<file path="src/rtl/serial_frame_deframer.sv">
// Sync-hunting serial deframer: finds SYNC_PAT and shifts in a PAYLOAD_W-bit word MSB-first.
// Words go out through a 2-entry FIFO. Define PARITY_CHECK_EN to append and check an even-parity bit.
module serial_frame_deframer #(
    parameter int unsigned           SYNC_W    = 8,
    parameter logic [SYNC_W-1:0]     SYNC_PAT  = 8'hA5,
    parameter int unsigned           PAYLOAD_W = 8,
    parameter int unsigned           DROP_W    = 8
) (
    input  logic                 clki,
    input  logic                 rst,
    input  logic                 bit_in,
    input  logic                 bit_vld,
    output logic [PAYLOAD_W-1:0] word_data,
    output logic                 word_valid,
    input  logic                 word_ready,
    output logic                 locked,
    output logic                 ovf,
    output logic [DROP_W-1:0]    drop_cnt,
    output logic                 perr
);

    localparam int unsigned         CNT_W    = $clog2(PAYLOAD_W);
    localparam logic [CNT_W-1:0]    CNT_LAST = CNT_W'(PAYLOAD_W - 1);

    typedef enum logic [1:0] {StHunt, StData, StPar} state_e;

    state_e                 state_q, state_d;
    // The oldest sync bit is only ever compared, never stored.
    logic [SYNC_W-2:0]      shreg_q, shreg_d;
    logic [SYNC_W-1:0]      shifted;
    logic [CNT_W-1:0]       cnt_q, cnt_d;
    logic [PAYLOAD_W-1:0]   asm_q, asm_d;
    logic                   push;
    logic                   par_fail;
    logic [PAYLOAD_W-1:0]   push_word;

    assign shifted = {shreg_q, bit_in};

    always_comb begin
        state_d   = state_q;
        shreg_d   = shreg_q;
        cnt_d     = cnt_q;
        asm_d     = asm_q;
        push      = 1'b0;
        par_fail  = 1'b0;
        push_word = {asm_q[PAYLOAD_W-2:0], bit_in};
        unique case (state_q)
            StHunt: begin
                if (bit_vld) begin
                    if (shifted == SYNC_PAT) begin
                        state_d = StData;
                        shreg_d = '0;
                        cnt_d   = '0;
                    end else begin
                        shreg_d = shifted[SYNC_W-2:0];
                    end
                end
            end
            StData: begin
                if (bit_vld) begin
                    asm_d = {asm_q[PAYLOAD_W-2:0], bit_in};
                    cnt_d = cnt_q + 1'b1;
                    if (cnt_q == CNT_LAST) begin
                        cnt_d = '0;
`ifdef PARITY_CHECK_EN
                        state_d = StPar;
`else
                        state_d = StHunt;
                        shreg_d = '0;
                        push    = 1'b1;
`endif
                    end
                end
            end
            StPar: begin
`ifdef PARITY_CHECK_EN
                push_word = asm_q;
                if (bit_vld) begin
                    state_d = StHunt;
                    shreg_d = '0;
                    if ((^asm_q ^ bit_in) == 1'b0) begin
                        push = 1'b1;
                    end else begin
                        par_fail = 1'b1;
                    end
                end
`else
                state_d = StHunt;
                shreg_d = '0;
`endif
            end
            default: state_d = StHunt;
        endcase
    end

    always_ff @(posedge clki or posedge rst) begin
        if (rst) begin
            state_q <= StHunt;
            shreg_q <= '0;
            cnt_q   <= '0;
            asm_q   <= '0;
        end else begin
            state_q <= state_d;
            shreg_q <= shreg_d;
            cnt_q   <= cnt_d;
            asm_q   <= asm_d;
        end
    end

    assign locked = (state_q == StData) || (state_q == StPar);

    // Output FIFO: two entries, one-bit pointers, explicit occupancy.
    logic [PAYLOAD_W-1:0] mem_q [2];
    logic                 rd_ptr_q, wr_ptr_q;
    logic [1:0]           fill_q;
    logic                 pop, full, accept, drop;
    logic                 ovf_q, perr_q;
    logic [DROP_W-1:0]    drop_q;

    assign pop    = word_valid & word_ready;
    assign full   = (fill_q == 2'd2);
    assign accept = push & (~full | pop);
    assign drop   = push & full & ~pop;

    always_ff @(posedge clki or posedge rst) begin
        if (rst) begin
            for (int i = 0; i < 2; i++) mem_q[i] <= '0;
            rd_ptr_q <= 1'b0;
            wr_ptr_q <= 1'b0;
            fill_q   <= 2'd0;
            ovf_q    <= 1'b0;
            perr_q   <= 1'b0;
            drop_q   <= '0;
        end else begin
            if (accept) begin
                mem_q[wr_ptr_q] <= push_word;
                wr_ptr_q        <= ~wr_ptr_q;
            end
            if (pop) rd_ptr_q <= ~rd_ptr_q;
            if (accept && !pop) begin
                fill_q <= fill_q + 2'd1;
            end else if (!accept && pop) begin
                fill_q <= fill_q - 2'd1;
            end
            ovf_q  <= drop;
            perr_q <= par_fail;
            if (drop && (drop_q != '1)) drop_q <= drop_q + 1'b1;
        end
    end

    assign word_data  = mem_q[rd_ptr_q];
    assign word_valid = (fill_q != 2'd0);
    assign ovf        = ovf_q;
    assign perr       = perr_q;
    assign drop_cnt   = drop_q;

endmodule

</file>
<file path="config.mk">
export PLATFORM = asap7
export DESIGN_NAME = serial_frame_deframer
export DESIGN_NICKNAME = d
export VERILOG_FILES = /design/src/rtl/serial_frame_deframer.sv
export SDC_FILE = /design/constraint.sdc
export NUM_CORES = 1
export LEC_CHECK = 0
export ABC_CLOCK_PERIOD_IN_PS = 540
export BUFFER_PORTS_ARGS = -buffer_cell BUFx4_ASAP7_75t_R
export CELL_PAD_IN_SITES_DETAIL_PLACEMENT = 0
export CELL_PAD_IN_SITES_GLOBAL_PLACEMENT = 1
export CORE_MARGIN = 1
export CORE_UTILIZATION = 54
export CORNER = TC
export CTS_BUF_LIST = BUFx2_ASAP7_75t_R
export DETAILED_ROUTE_END_ITERATION = 7
export PLACE_DENSITY = 0.95
export SLEW_MARGIN = 10
export SYNTH_ARGS = -nofsm -noshare
export SYNTH_HDL_FRONTEND = slang
export SYNTH_SLANG_ARGS = --single-unit
</file>
<file path="constraint.sdc">
# times in ps, capacitances in fF
create_clock -name clki -period 540 [get_ports clki]
set_clock_uncertainty 5 [all_clocks]
set_input_delay 27 -clock clki [delete_from_list [all_inputs] [get_ports clki]]
set_output_delay 27 -clock clki [all_outputs]
set_load 5 [all_outputs]
</file>
==> results of run 1 <==
power by group through the flow:
stage | Clock [mW] | Combinational [mW] | Sequential (mW)
2_1_floorplan | 0 | 0.0801 | 0.125
3_3_place_gp | 0 | 0.0796 | 0.137
3_5_place_dp | 0 | 0.0803 | 0.138
6_report | 0.0442 | 0.0806 | 0.134
5_1_grt | 0.0472 | 0.0844 | 0.136
4_1_cts | 0.0448 | 0.0807 | 0.134
flip-flops by register name (all words and copies together) (netlist names):
| register | flops |
|---|---|
| mem_q | 16 |
| drop_cnt | 8 |
| asm_q | 7 |
| shreg_q | 7 |
| cnt_q | 3 |
| fill_q | 2 |
| ovf | 1 |
| rd_ptr_q | 1 |
| state_q | 1 |
| wr_ptr_q | 1 |
worst register-to-register path: stages (launching register included):
cell	delay (ps)
DFFASRHQNx1_ASAP7_75t_R	90
INVx1_ASAP7_75t_R	57
AND3x1_ASAP7_75t_R	79
NAND2x1_ASAP7_75t_R	89
OA21x2_ASAP7_75t_R	39
cells in the mapped netlist:
cell                     instances  area, um^2
AND2x2_ASAP7_75t_R               4       0.350
AND3x1_ASAP7_75t_R              17        1.49
AND4x1_ASAP7_75t_R              13        1.33
AO21x1_ASAP7_75t_R               8       0.700
AO221x1_ASAP7_75t_R              1       0.146
AOI211x1_ASAP7_75t_R             3       0.525
AOI21x1_ASAP7_75t_R             21        2.45
BUFx2_ASAP7_75t_R               12       0.875
BUFx3_ASAP7_75t_R                1      0.0875
BUFx4f_ASAP7_75t_R               1       0.117
BUFx6f_ASAP7_75t_R               2       0.292
DFFASRHQNx1_ASAP7_75t_R         47        17.8
INVx1_ASAP7_75t_R               31        1.36
NAND2x1_ASAP7_75t_R             15        1.31
NOR2x1_ASAP7_75t_R               5       0.437
NOR3x1_ASAP7_75t_R               1       0.160
OA21x2_ASAP7_75t_R              17        1.74
OA22x2_ASAP7_75t_R               1       0.146
OA31x2_ASAP7_75t_R               1       0.219
OAI21x1_ASAP7_75t_R              1       0.117
OAI22x1_ASAP7_75t_R              7        1.02
OR3x1_ASAP7_75t_R                8       0.700
OR4x1_ASAP7_75t_R                8       0.816
OR4x2_ASAP7_75t_R                1       0.117
OR5x1_ASAP7_75t_R                2       0.233
TIEHIx1_ASAP7_75t_R              1      0.0437
TIELOx1_ASAP7_75t_R              1      0.0437
XNOR2x1_ASAP7_75t_R              4       0.700
XNOR2x2_ASAP7_75t_R              3       0.481
final cells by class:
class | count | share of cell area (%)
tie cells | 48 | 5.10
well taps | 58 | 4.11
inverters | 31 | 3.33
multi-input cells | 141 | 36.9
clock inverters | 3 | 0.496
repair buffers | 24 | 5.88
flip-flops and latches | 47 | 43.3
clock buffers | 5 | 0.886
path summary, 6_finish.rpt:
check                                       start                     to  slack, ps  cells past startpoint
max                        state_q[0]$_DFFE_PP0P_   mem_q[0]$_DFFE_PP0P_        166                      4
min                                       bit_vld   cnt_q[0]$_DFFE_PP0P_          5                      3
max reg2reg                state_q[0]$_DFFE_PP0P_   mem_q[0]$_DFFE_PP0P_        166                      4
min reg2reg                  mem_q[5]$_DFFE_PP0P_   mem_q[5]$_DFFE_PP0P_         50                      1
max in group asynchronous                     rst  fill_q[0]$_DFFE_PP0P_        474                      2
min in group asynchronous                     rst   cnt_q[0]$_DFFE_PP0P_         14                      2
per-stage QoR:
stage | util, % | area [um^2] | power (mW) | std cells | setup slack [ps]
after floorplan | - | 37.8 | 0.205 | 283 | 275
after global placement | 63.9 | 40.5 | 0.217 | 348 | 180
after detailed placement | 63.9 | 40.5 | 0.218 | 348 | 170
after CTS | 64.9 | 41.1 | 0.260 | 357 | 165
after global routing | 64.9 | 41.1 | 0.268 | 357 | 146
final | 64.9 | 41.1 | 0.259 | 357 | 166
layer usage:
metal,track usage [%],share of wire (%),vias to the layer above
M1,-,-,879
M2,16.1,39,1298
M3,13.7,50,109
M4,2.55,8.6,19
M5,2.24,2.7,0
M6,0,0,0
M7,0,0,-
logic make-up after synthesis:
logic type             synth area share, %
buffers and inverters                 7.61
other                                0.244
AO/OA/AOI/OAI                         19.7
AND/OR/NAND/NOR                       19.4
XOR/XNOR                              3.30
flip-flops                            49.8
==> qor.log, run 1 <==
INFO  routing        detail_route.wirelength.m2=211um
INFO  yosys          syn_avg_cell_area=0.151um^2
INFO  worst_setup_path worst_ep_arrival_time=410ps
INFO  worst_setup_path path_buf_inv=1
INFO  pwr            sequentialPowerShare=51.8%
INFO  sta            tns=0ps
INFO  yosys          synth_cells=237
INFO  layout         multi_input_area=15.2um^2
INFO  worst_setup_path timing.critical_path.cells=INVx1, AND3x1, NAND2x1, OA21x2
INFO  worst_setup_path worst_path_dominant_cell_family=simple AND/OR/NAND/NOR gates
INFO  cts            tritoncts_clock_tree=done
INFO  layout         antenna_cells_inserted=0
INFO  layout         area.sequential=17.8um^2
INFO  global_routing number_of_global_route_vias_before_repair=2,135
INFO  floorplan      die_area=103um^2
INFO  cts            cts_repair_resize_count=0
INFO  sta            worstMarginPinSlew=202ps
INFO  cts            clkLatencyLatePin=56ps
INFO  global_routing grt_usage=7.05%
INFO  routing        antenna_violating_nets_post_route=0
INFO  floorplan      floorplan.die.height=10.1um
INFO  routing        postRouteWirelength=548um
INFO  sta            rsz0062_at_grt=false
INFO  worst_setup_path worstSetupPathType=flip-flop to flip-flop
INFO  global_routing grt_overflow=0
INFO  placement      place.gp.congestion=0.541
INFO  worst_setup_path delay_of_the_slowest_critical_path_stage=90ps
INFO  floorplan      floorplan.initialDensity=56.5%
INFO  layout         fillerInstances=346
INFO  routing        via_count=2,305
INFO  floorplan      core=63.4um^2
INFO  cts            htree_levels=2
INFO  global_routing grt_max_degree=48
INFO  worst_setup_path worstSetupEndpointType=flip-flop
INFO  pwr            clockPowerShare=17.1%
INFO  sta            setup_viol_count_final=0
INFO  yosys          synth_area=35.8um^2
INFO  yosys          synth_cell_types=29
INFO  worst_setup_path cp_max_fo=24
INFO  yosys          synth.yosys.warnings=1
INFO  cts            clock-root-buffer=BUFx2_ASAP7_75t_R
INFO  yosys          synth-seq-area-share=49.8%
INFO  sta            final_min_period_over_clock_period=69.3%
INFO  routing        routedWlPerCell=1.54um
INFO  routing        post-route-drc-count=0
INFO  global_routing grt_pass1_wl=929um
INFO  pwr            power.internal=0.158mW
INFO  worst_setup_path crit_required=576ps
INFO  sta            final.hold.worst_slack=5.33ps
INFO  worst_setup_path crit_path_top_delay_cell=DFFASRHQNx1_ASAP7_75t_R
INFO  sta            post-route-min-period=374ps
INFO  cts            cts_post_setup_buffers_inserted=0
INFO  routing        avgViaCountPerCell=6.46
INFO  worst_hold_path hold_path.class=primary input to flip-flop
INFO  floorplan      chipWidth=10.1um
INFO  layout         final_nets=303
INFO  cts            clock_buffers_created_by_tritoncts=5
INFO  routing        m3WireLength=273um
INFO  pwr            power.net_switching=0.101mW
INFO  layout         commonest_cells_after_routing_fill_and_taps_aside=47 x DFFASRHQNx1_ASAP7_75t_R, 47 x TIEHIx1_ASAP7_75t_R, 30 x INVx1_ASAP7_75t_R
INFO  sta            timing.final.max_slew_violations=0
INFO  routing        detail_route.iter0.violations=53
INFO  layout         post_route_cells_drive_above_1_share=20.1%
INFO  yosys          register_bit_count_reported_by_yosys=47
INFO  pwr            total_leakage_power=30.1nW
INFO  flow_run       max_cap_violations=0
INFO  routing        detail_route.first_pass.iterations=3
INFO  cts            ctsLongestPathBuffers=2
INFO  layout         area_growth_syn_to_layout=14.9%
INFO  cts            cts_clock_pin_slew_for_the_worst_setup_and_hold_paths=41ps
INFO  worst_setup_path setup.worst_path.start_class=flip-flop
INFO  cts            cts_num_sinks=47
INFO  pwr            ir_drop=1400uV
INFO  pwr            sw_frac_of_total=39.2%
INFO  outcome        status=finished clean
INFO  sta            max_freq=2.67GHz
INFO  floorplan      fp-row-count=29
INFO  routing        m4WireLength=47um
INFO  placement      place.port_buffers=23
INFO  sta            timing_hold_violations_final=0
INFO  floorplan      num_io_pins=25
INFO  pwr            pwr_density_cell=6300mW/mm^2
INFO  sta            slew_headroom=36.8%
INFO  cts            cts_hold_buf=1
INFO  pwr            comb_power_share=31.1%
INFO  placement      detailedPlacementHpwl=408um
Note: power is estimated with default switching activity, not from simulation.
==> inputs of run 2 (changes only) <==
--- a/config.mk
+++ b/config.mk
@@ -5,16 +5,16 @@
 export SDC_FILE = /design/constraint.sdc
 export NUM_CORES = 1
 export LEC_CHECK = 0
-export ABC_CLOCK_PERIOD_IN_PS = 540
+export ABC_CLOCK_PERIOD_IN_PS = 370
 export BUFFER_PORTS_ARGS = -buffer_cell BUFx4_ASAP7_75t_R
 export CELL_PAD_IN_SITES_DETAIL_PLACEMENT = 0
 export CELL_PAD_IN_SITES_GLOBAL_PLACEMENT = 1
 export CORE_MARGIN = 1
-export CORE_UTILIZATION = 54
+export CORE_UTILIZATION = 50
 export CORNER = TC
 export CTS_BUF_LIST = BUFx2_ASAP7_75t_R
 export DETAILED_ROUTE_END_ITERATION = 7
-export PLACE_DENSITY = 0.95
+export PLACE_DENSITY = 0.94
 export SLEW_MARGIN = 10
 export SYNTH_ARGS = -nofsm -noshare
 export SYNTH_HDL_FRONTEND = slang
==> constraint.sdc (replaced) <==
# times in ps, capacitances in fF
create_clock -name clki -period 370 [get_ports clki]
set_clock_uncertainty 5 [all_clocks]
set_input_delay 18.5 -clock clki [delete_from_list [all_inputs] [get_ports clki]]
set_output_delay 18.5 -clock clki [all_outputs]
set_load 5 [all_outputs]
==> run 2 against run 1 <==
Net effect:
- largest power group unchanged
- first-iteration DRC count down 47%
- utilization fell by 5.8 points
- die area is 6.4% higher
- hold slack lost 5.2 ps
- flip-flop and latch count unchanged
- total power up 45%
- critical path type unchanged
==> qor.log, run 2 (synthesized netlist as in run 1, its figures left out) <==
INFO  outcome        status=finished clean
INFO  routing        postRouteWirelength=566um [+3.3%]
INFO  cts            cts_num_sinks=47 [unchanged]
INFO  layout         max_flop_register=mem_q
INFO  global_routing grt_overflow=0 [unchanged]
INFO  layout         stdcell_count=366 [+2.5%]
INFO  worst_setup_path worstReg2RegStart=cnt_q[0]$_DFFE_PP0P_
INFO  floorplan      floorplan.initialDensity=50.8% [-5.7 points]
INFO  cts            cts_clock_pin_slew_for_the_worst_setup_and_hold_paths=41ps [about the same]
INFO  sta            max_freq=3.31GHz [+24%]
INFO  routing        via_count=2,336 [+1.3%]
INFO  cts            clkLatencyLatePin=56ps [about the same]
INFO  cts            clock_buffers_created_by_tritoncts=5 [unchanged]
INFO  worst_setup_path worst_ep_arrival_time=334ps [-77 ps]
INFO  worst_hold_path hold_path.class=primary input to asynchronous set/reset pin
INFO  placement      detailedPlacementHpwl=418um [+2.6%]
INFO  routing        detail_route.iter0.violations=28 [-47%]
INFO  sta            timing_hold_violations_final=0 [unchanged]
INFO  worst_setup_path worstSetupPathType=flip-flop to flip-flop
INFO  layout         post-route-util=59.1% [-5.8 points]
INFO  sta            tns=0ps [unchanged]
INFO  cts            tritoncts_clock_tree=done
INFO  floorplan      num_io_pins=25 [unchanged]
INFO  layout         largest_register_ffs=16 [unchanged]
INFO  worst_setup_path cp_max_fo=10 [-58%]
INFO  worst_setup_path path_buf_inv=0 [-1]
INFO  routing        avgViaCountPerCell=6.38 [-1.1%]
INFO  routing        m4WireLength=39um [-17%]
INFO  layout         final_design_area_no_fill=41.7um^2 [+1.2%]
INFO  layout         fillerInstances=389 [+12%]
INFO  global_routing number_of_global_route_vias_before_repair=2,188 [+2.5%]
INFO  sta            worstMarginPinSlew=209ps [+7.22 ps]
INFO  routing        antenna_violating_nets_post_route=0 [unchanged]
INFO  sta            final.hold.worst_slack=0.174ps [-5.16 ps]
INFO  pwr            pwr_density_cell=9030mW/mm^2 [+43%]
INFO  flow_run       max_cap_violations=0 [unchanged]
INFO  sta            post-route-min-period=302ps [-72.0 ps]
INFO  placement      place.gp.congestion=0.537 [-0.78%]
INFO  sta            rsz0062_at_grt=false
INFO  sta            setup_slack=67.6ps [-98.0 ps]
INFO  routing        detail_route.first_pass.iterations=3 [unchanged]
INFO  layout         final_nets=309 [+2.0%]
INFO  worst_setup_path worstSetupEndpointType=flip-flop
INFO  placement      place.port_buffers=23 [unchanged]
INFO  global_routing grt_usage=6.74% [-0.30 points]
INFO  floorplan      floorplan.die.height=10.5um [+3.1%]
INFO  worst_setup_path crit_path_top_delay_cell=DFFASRHQNx1_ASAP7_75t_R
INFO  placement      placed_area=40.9um^2 [+0.94%]
INFO  worst_setup_path delay_of_the_slowest_critical_path_stage=88ps [-2 ps]
INFO  layout         post_route_cells_drive_above_1_share=21.4% [+1.3 points]
INFO  floorplan      chipWidth=10.5um [+3.1%]
INFO  worst_setup_path cp-startpoint=cnt_q[0]$_DFFE_PP0P_
INFO  sta            slew_headroom=34.6% [-2.3 points]
INFO  global_routing grt_max_degree=48 [unchanged]
INFO  cts            clock-root-buffer=BUFx2_ASAP7_75t_R
INFO  pwr            ir_drop=2090uV [+50%]
INFO  placement      detailedPlace.worstSlack=75.0ps [-95.2 ps]
INFO  routing        m3WireLength=300um [+9.9%]
INFO  sta            final_min_period_over_clock_period=81.7% [+12 points]
INFO  global_routing grt_pass1_wl=974um [+4.8%]
INFO  layout         commonest_cells_after_routing_fill_and_taps_aside=47 x DFFASRHQNx1_ASAP7_75t_R, 47 x TIEHIx1_ASAP7_75t_R, 30 x INVx1_ASAP7_75t_R
INFO  worst_setup_path critical-path-top-cell-by-count=OR3x1_ASAP7_75t_R
INFO  routing        detail_route.wirelength.m2=209um [-0.95%]
INFO  floorplan      fp-row-count=31 [+6.9%]
INFO  floorplan      core=70.5um^2 [+11%]
INFO  layout         antenna_cells_inserted=0 [unchanged]
INFO  pwr            total_leakage_power=30.8nW [+2.2%]
INFO  worst_setup_path timing.critical_path.cells=OR3x1, OR3x1, OR3x1, AOI21x1
INFO  floorplan      die_area=109um^2 [+6.4%]
INFO  sta            timing.final.max_slew_violations=0 [unchanged]
INFO  worst_setup_path crit_required=401ps [-175 ps]
INFO  placement      dp.cells=355 [+2.0%]
INFO  sta            setup_viol_count_final=0 [unchanged]
INFO  worst_setup_path worst_path_dominant_cell_family=simple AND/OR/NAND/NOR gates
INFO  pwr            finalPower=0.376mW [+45%]
INFO  worst_setup_path setup.worst_path.start_class=flip-flop
INFO  routing        post-route-drc-count=0 [unchanged]
INFO  routing        routedWlPerCell=1.55um [+0.74%]
INFO  cts            ctsLongestPathBuffers=2 [unchanged]
INFO  cts            htree_levels=2 [unchanged]
INFO  cts            cts_repair_resize_count=0 [unchanged]
INFO  layout         area_growth_syn_to_layout=16.3%
## run 2: cell count changes in the layout (fill, tap and decap cells not counted)
cell               delta
BUFx2_ASAP7_75t_R     +3
BUFx3_ASAP7_75t_R     +3
INVx4_ASAP7_75t_R     -1
## run 2: path summary, 6_finish.rpt
kind / to / cells after the start / slack, ps
max: mem_q[8]$_DFFE_PP0P_ / 4 / 68
min: cnt_q[0]$_DFFE_PP0P_ / 2 / 0.2
max reg2reg: mem_q[8]$_DFFE_PP0P_ / 4 / 68
min reg2reg: mem_q[6]$_DFFE_PP0P_ / 1 / 51
max in group asynchronous: mem_q[13]$_DFFE_PP0P_ / 2 / 308
min in group clki: cnt_q[0]$_DFFE_PP0P_ / 4 / 14
## run 2: cell type report
type / count / area (um^2) / area share [%]
Tap cell: 62 / 1.81 / 4.34
Clock inverter: 2 / 0.117 / 0.280
Multi-Input combinational cell: 141 / 15.2 / 36.4
Clock buffer: 5 / 0.365 / 0.875
Tie cell: 48 / 2.10 / 5.04
Sequential cell: 47 / 17.8 / 42.8
Inverter: 31 / 1.37 / 3.29
Timing Repair Buffer: 30 / 2.90 / 6.97
## run 2: power breakdown
group / switching, mW / leakage (nW) / internal, mW
Sequential: 0.0366 / 8.62 / 0.158
Combinational: 0.0638 / 21.7 / 0.0568
Clock: 0.0453 / 0.443 / 0.0153
## run 2: timing repair
action	CTS	global route
endpoints found under the hold margin	7	0
setup buffers	0	0
hold buffers	4	0
## run 2: layer usage
layer  part of all wire, %  up-vias  GRT usage [%]
M7                       0        -              0
M6                       0        0              0
M5                     2.8        0           1.95
M4                     6.9       22           1.95
M3                      53       99           13.8
M2                      37     1327           15.2
M1                       -      888              -
## run 2: worst register-to-register path, stage by stage (launching register included)
cell	delay, ps
DFFASRHQNx1_ASAP7_75t_R	88
OR3x1_ASAP7_75t_R	42
OR3x1_ASAP7_75t_R	53
OR3x1_ASAP7_75t_R	70
AOI21x1_ASAP7_75t_R	24
==> inputs of run 3 (changes only) <==
--- a/config.mk
+++ b/config.mk
@@ -5,16 +5,16 @@
 export SDC_FILE = /design/constraint.sdc
 export NUM_CORES = 1
 export LEC_CHECK = 0
-export ABC_CLOCK_PERIOD_IN_PS = 370
+export ABC_CLOCK_PERIOD_IN_PS = 263
 export BUFFER_PORTS_ARGS = -buffer_cell BUFx4_ASAP7_75t_R
 export CELL_PAD_IN_SITES_DETAIL_PLACEMENT = 0
 export CELL_PAD_IN_SITES_GLOBAL_PLACEMENT = 1
 export CORE_MARGIN = 1
-export CORE_UTILIZATION = 50
+export CORE_UTILIZATION = 45
 export CORNER = TC
 export CTS_BUF_LIST = BUFx2_ASAP7_75t_R
 export DETAILED_ROUTE_END_ITERATION = 7
-export PLACE_DENSITY = 0.94
+export PLACE_DENSITY = 0.9
 export SLEW_MARGIN = 10
 export SYNTH_ARGS = -nofsm -noshare
 export SYNTH_HDL_FRONTEND = slang
==> constraint.sdc (replaced) <==
# times in ps, capacitances in fF
create_clock -name clki -period 263 [get_ports clki]
set_clock_uncertainty 5 [all_clocks]
set_input_delay 13.15 -clock clki [delete_from_list [all_inputs] [get_ports clki]]
set_output_delay 13.15 -clock clki [all_outputs]
set_load 5 [all_outputs]
==> run 3 against run 2 <==
Net effect:
- the run now ends with negative hold slack unresolved
- critical path type is now flip-flop to output pin
- critical endpoint is now word_data[0]
- die area rose by 8.9%
- register-to-register slack worse by 57 ps
- combinational power up 79%
- design area is 4.2% higher
==> qor.log, run 3 (synthesized netlist as in run 1, its figures left out) <==
INFO  routing        m3WireLength=310um [+3.3%]
INFO  global_routing grt_usage=6.33% [-0.42 points]
INFO  sta            final_min_period_over_clock_period=96.4%
INFO  sta            timing_hold_violations_final=6 [+6]
INFO  floorplan      chipWidth=10.9um [+4.4%]
INFO  floorplan      die_area=119um^2 [+8.9%]
INFO  worst_setup_path crit_path_top_delay_cell=DFFASRHQNx1_ASAP7_75t_R
INFO  layout         commonest_cells_after_routing_fill_and_taps_aside=47 x DFFASRHQNx1_ASAP7_75t_R, 47 x TIEHIx1_ASAP7_75t_R, 30 x INVx1_ASAP7_75t_R
INFO  pwr            pwr_density_cell=12,900mW/mm^2 [+43%]
INFO  global_routing grt_overflow=0 [unchanged]
INFO  routing        via_count=2,408 [+3.1%]
INFO  worst_setup_path timing.rr.end=mem_q[0]$_DFFE_PP0P_
INFO  routing        detail_route.iter0.violations=24 [-14%]
INFO  cts            tritoncts_clock_tree=done
INFO  global_routing grt_max_degree=48 [unchanged]
INFO  placement      placed_area=42.3um^2 [+3.6%]
INFO  routing        avgViaCountPerCell=6.27 [-1.7%]
INFO  global_routing number_of_global_route_vias_before_repair=2,225 [+1.7%]
INFO  placement      place.gp.congestion=0.529 [-1.4%]
INFO  sta            max_freq=3.94GHz
INFO  cts            cts_num_sinks=47 [unchanged]
INFO  cts            htree_levels=2 [unchanged]
INFO  routing        postRouteWirelength=592um [+4.6%]
INFO  floorplan      num_io_pins=25 [unchanged]
INFO  worst_setup_path worstSetupPathType=flip-flop to output pin
INFO  sta            timing.final.max_slew_violations=0 [unchanged]
INFO  layout         antenna_cells_inserted=0 [unchanged]
INFO  placement      detailedPlacementHpwl=436um [+4.3%]
INFO  pwr            total_leakage_power=34.0nW [+11%]
INFO  sta            post-route-min-period=254ps
INFO  cts            clock-root-buffer=BUFx2_ASAP7_75t_R
INFO  layout         area_growth_syn_to_layout=21.3%
INFO  layout         largest_register_ffs=16 [unchanged]
INFO  cts            cts_clock_pin_slew_for_the_worst_setup_and_hold_paths=43ps [+2 ps]
INFO  sta            final.hold.worst_slack=-2.32ps [-2.50 ps]
INFO  layout         final_nets=324 [+4.9%]
INFO  routing        routedWlPerCell=1.54um [-0.31%]
INFO  worst_setup_path worst_ep_arrival_time=236ps [-98 ps]
INFO  floorplan      floorplan.initialDensity=46.8% [-4.0 points]
INFO  routing        post-route-drc-count=0 [unchanged]
INFO  worst_setup_path cp_max_fo=16 [+6]
INFO  worst_setup_path setup.worst_path.start_class=flip-flop
INFO  layout         post_route_cells_drive_above_1_share=26.3% [+4.9 points]
INFO  cts            ctsLongestPathBuffers=2 [unchanged]
INFO  worst_setup_path delay_of_the_slowest_critical_path_stage=72ps [-17 ps]
INFO  worst_setup_path worstReg2RegStart=cnt_q[1]$_DFFE_PP0P_
INFO  layout         max_flop_register=mem_q
INFO  routing        detail_route.wirelength.m2=223um [+6.7%]
INFO  pwr            ir_drop=3550uV [+69%]
INFO  outcome        failed_checks=negative hold slack
INFO  sta            worstMarginPinSlew=212ps [+2.53 ps]
INFO  sta            rsz0062_at_grt=true
INFO  placement      place.port_buffers=23 [unchanged]
INFO  worst_setup_path worstSetupEndpointType=output pin
INFO  flow_run       max_cap_violations=0 [unchanged]
INFO  layout         fillerInstances=413 [+6.2%]
INFO  floorplan      floorplan.die.height=10.9um [+4.4%]
INFO  sta            slew_headroom=33.8% [-0.79 points]
INFO  layout         post-route-util=56.7% [-2.3 points]
INFO  outcome        status=finished, violations left
INFO  worst_setup_path ff2ff_path_depth=6 [+2]
INFO  worst_hold_path hold_path.class=primary input to asynchronous set/reset pin
INFO  routing        detail_route.first_pass.iterations=2 [-1]
INFO  routing        m4WireLength=39um [unchanged]
INFO  floorplan      core=76.5um^2 [+8.5%]
INFO  routing        antenna_violating_nets_post_route=0 [unchanged]
INFO  worst_setup_path timing.critical_path.cells=BUFx4f, NAND2x1, OA21x2, BUFx4
INFO  worst_setup_path reg2reg_setup_slack=11ps [-57 ps]
INFO  cts            clkLatencyLatePin=55ps [about the same]
INFO  worst_setup_path crit_required=245ps [-156 ps]
INFO  cts            clock_buffers_created_by_tritoncts=5 [unchanged]
INFO  global_routing grt_pass1_wl=1000um [+3.1%]
INFO  layout         final_design_area_no_fill=43.4um^2 [+4.2%]
INFO  floorplan      fp-row-count=32 [+3.2%]
INFO  sta            setup_viol_count_final=0 [unchanged]
run 3: critical path: cells and delay by family (launching register included):
family | cells | cell delay, ps
AO/OA/AOI/OAI | 1 | 23
AND/OR/NAND/NOR | 1 | 17
flip-flops | 1 | 72
buffers and inverters | 2 | 62
run 3: how the worst max path moves through the flow:
stage / from / slack, ps / to
global route: rd_ptr_q$_DFFE_PP0P_ / -2 / word_data[0]
global placement: cnt_q[1]$_DFFE_PP0P_ / 9 / mem_q[8]$_DFFE_PP0P_
floorplan: cnt_q[0]$_DFFE_PP0P_ / 0.1 / drop_cnt[2]$_DFFE_PP0P_
finish: rd_ptr_q$_DFFE_PP0P_ / 9 / word_data[0]
detailed placement: cnt_q[1]$_DFFE_PP0P_ / 6 / drop_cnt[2]$_DFFE_PP0P_
CTS: cnt_q[1]$_DFFE_PP0P_ / 2 / drop_cnt[2]$_DFFE_PP0P_
run 3: where the power goes:
| group | internal, mW | total (mW) | switching [mW] |
|---|---|---|---|
| clock network | 0.0261 | 0.0938 | 0.0677 |
| logic | 0.0970 | 0.216 | 0.119 |
| registers | 0.222 | 0.251 | 0.0289 |
| total | 0.346 | 0.561 | 0.215 |
run 3: layout make-up:
cell class                 instances  area, um^2  area share (%)
inverter                          31        1.37            3.16
sequential                        47        17.8            41.0
clock inverter                     2       0.146           0.336
tap                               64        1.87            4.30
timing repair buffer              45        4.42            10.2
clock buffer                       6       0.437            1.01
tie                               48        2.10            4.84
multi-input combinational        141        15.3            35.2
run 3: per-layer routing:
layer	vias up	track usage [%]	share of wire, %
M6	0	0	0
M4	20	1.79	6.6
M2	1357	14.1	38
M5	0	2.00	3.0
M7	-	0	0
M3	111	13.0	52
M1	920	-	-
run 3: through the flow:
step	TNS [ps]	total power [mW]	setup slack [ps]	instances
2_1_floorplan	0	0.421	0.139	283
3_3_place_gp	0	0.465	8.74	371
3_5_place_dp	0	0.468	5.95	371
4_1_cts	0	0.560	2.02	383
5_1_grt	-2.40	0.581	-2.26	384
6_report	0	0.561	9.34	384
run 3: repair_timing:
item / in CTS / in global routing
hold buffers: 4 / 0
gates resized for setup: 3 / 1
hold endpoints to repair: 6 / 0
setup buffers: 0 / 1
endpoints found under the setup margin: 2 / 15
pin swaps: 0 / 3
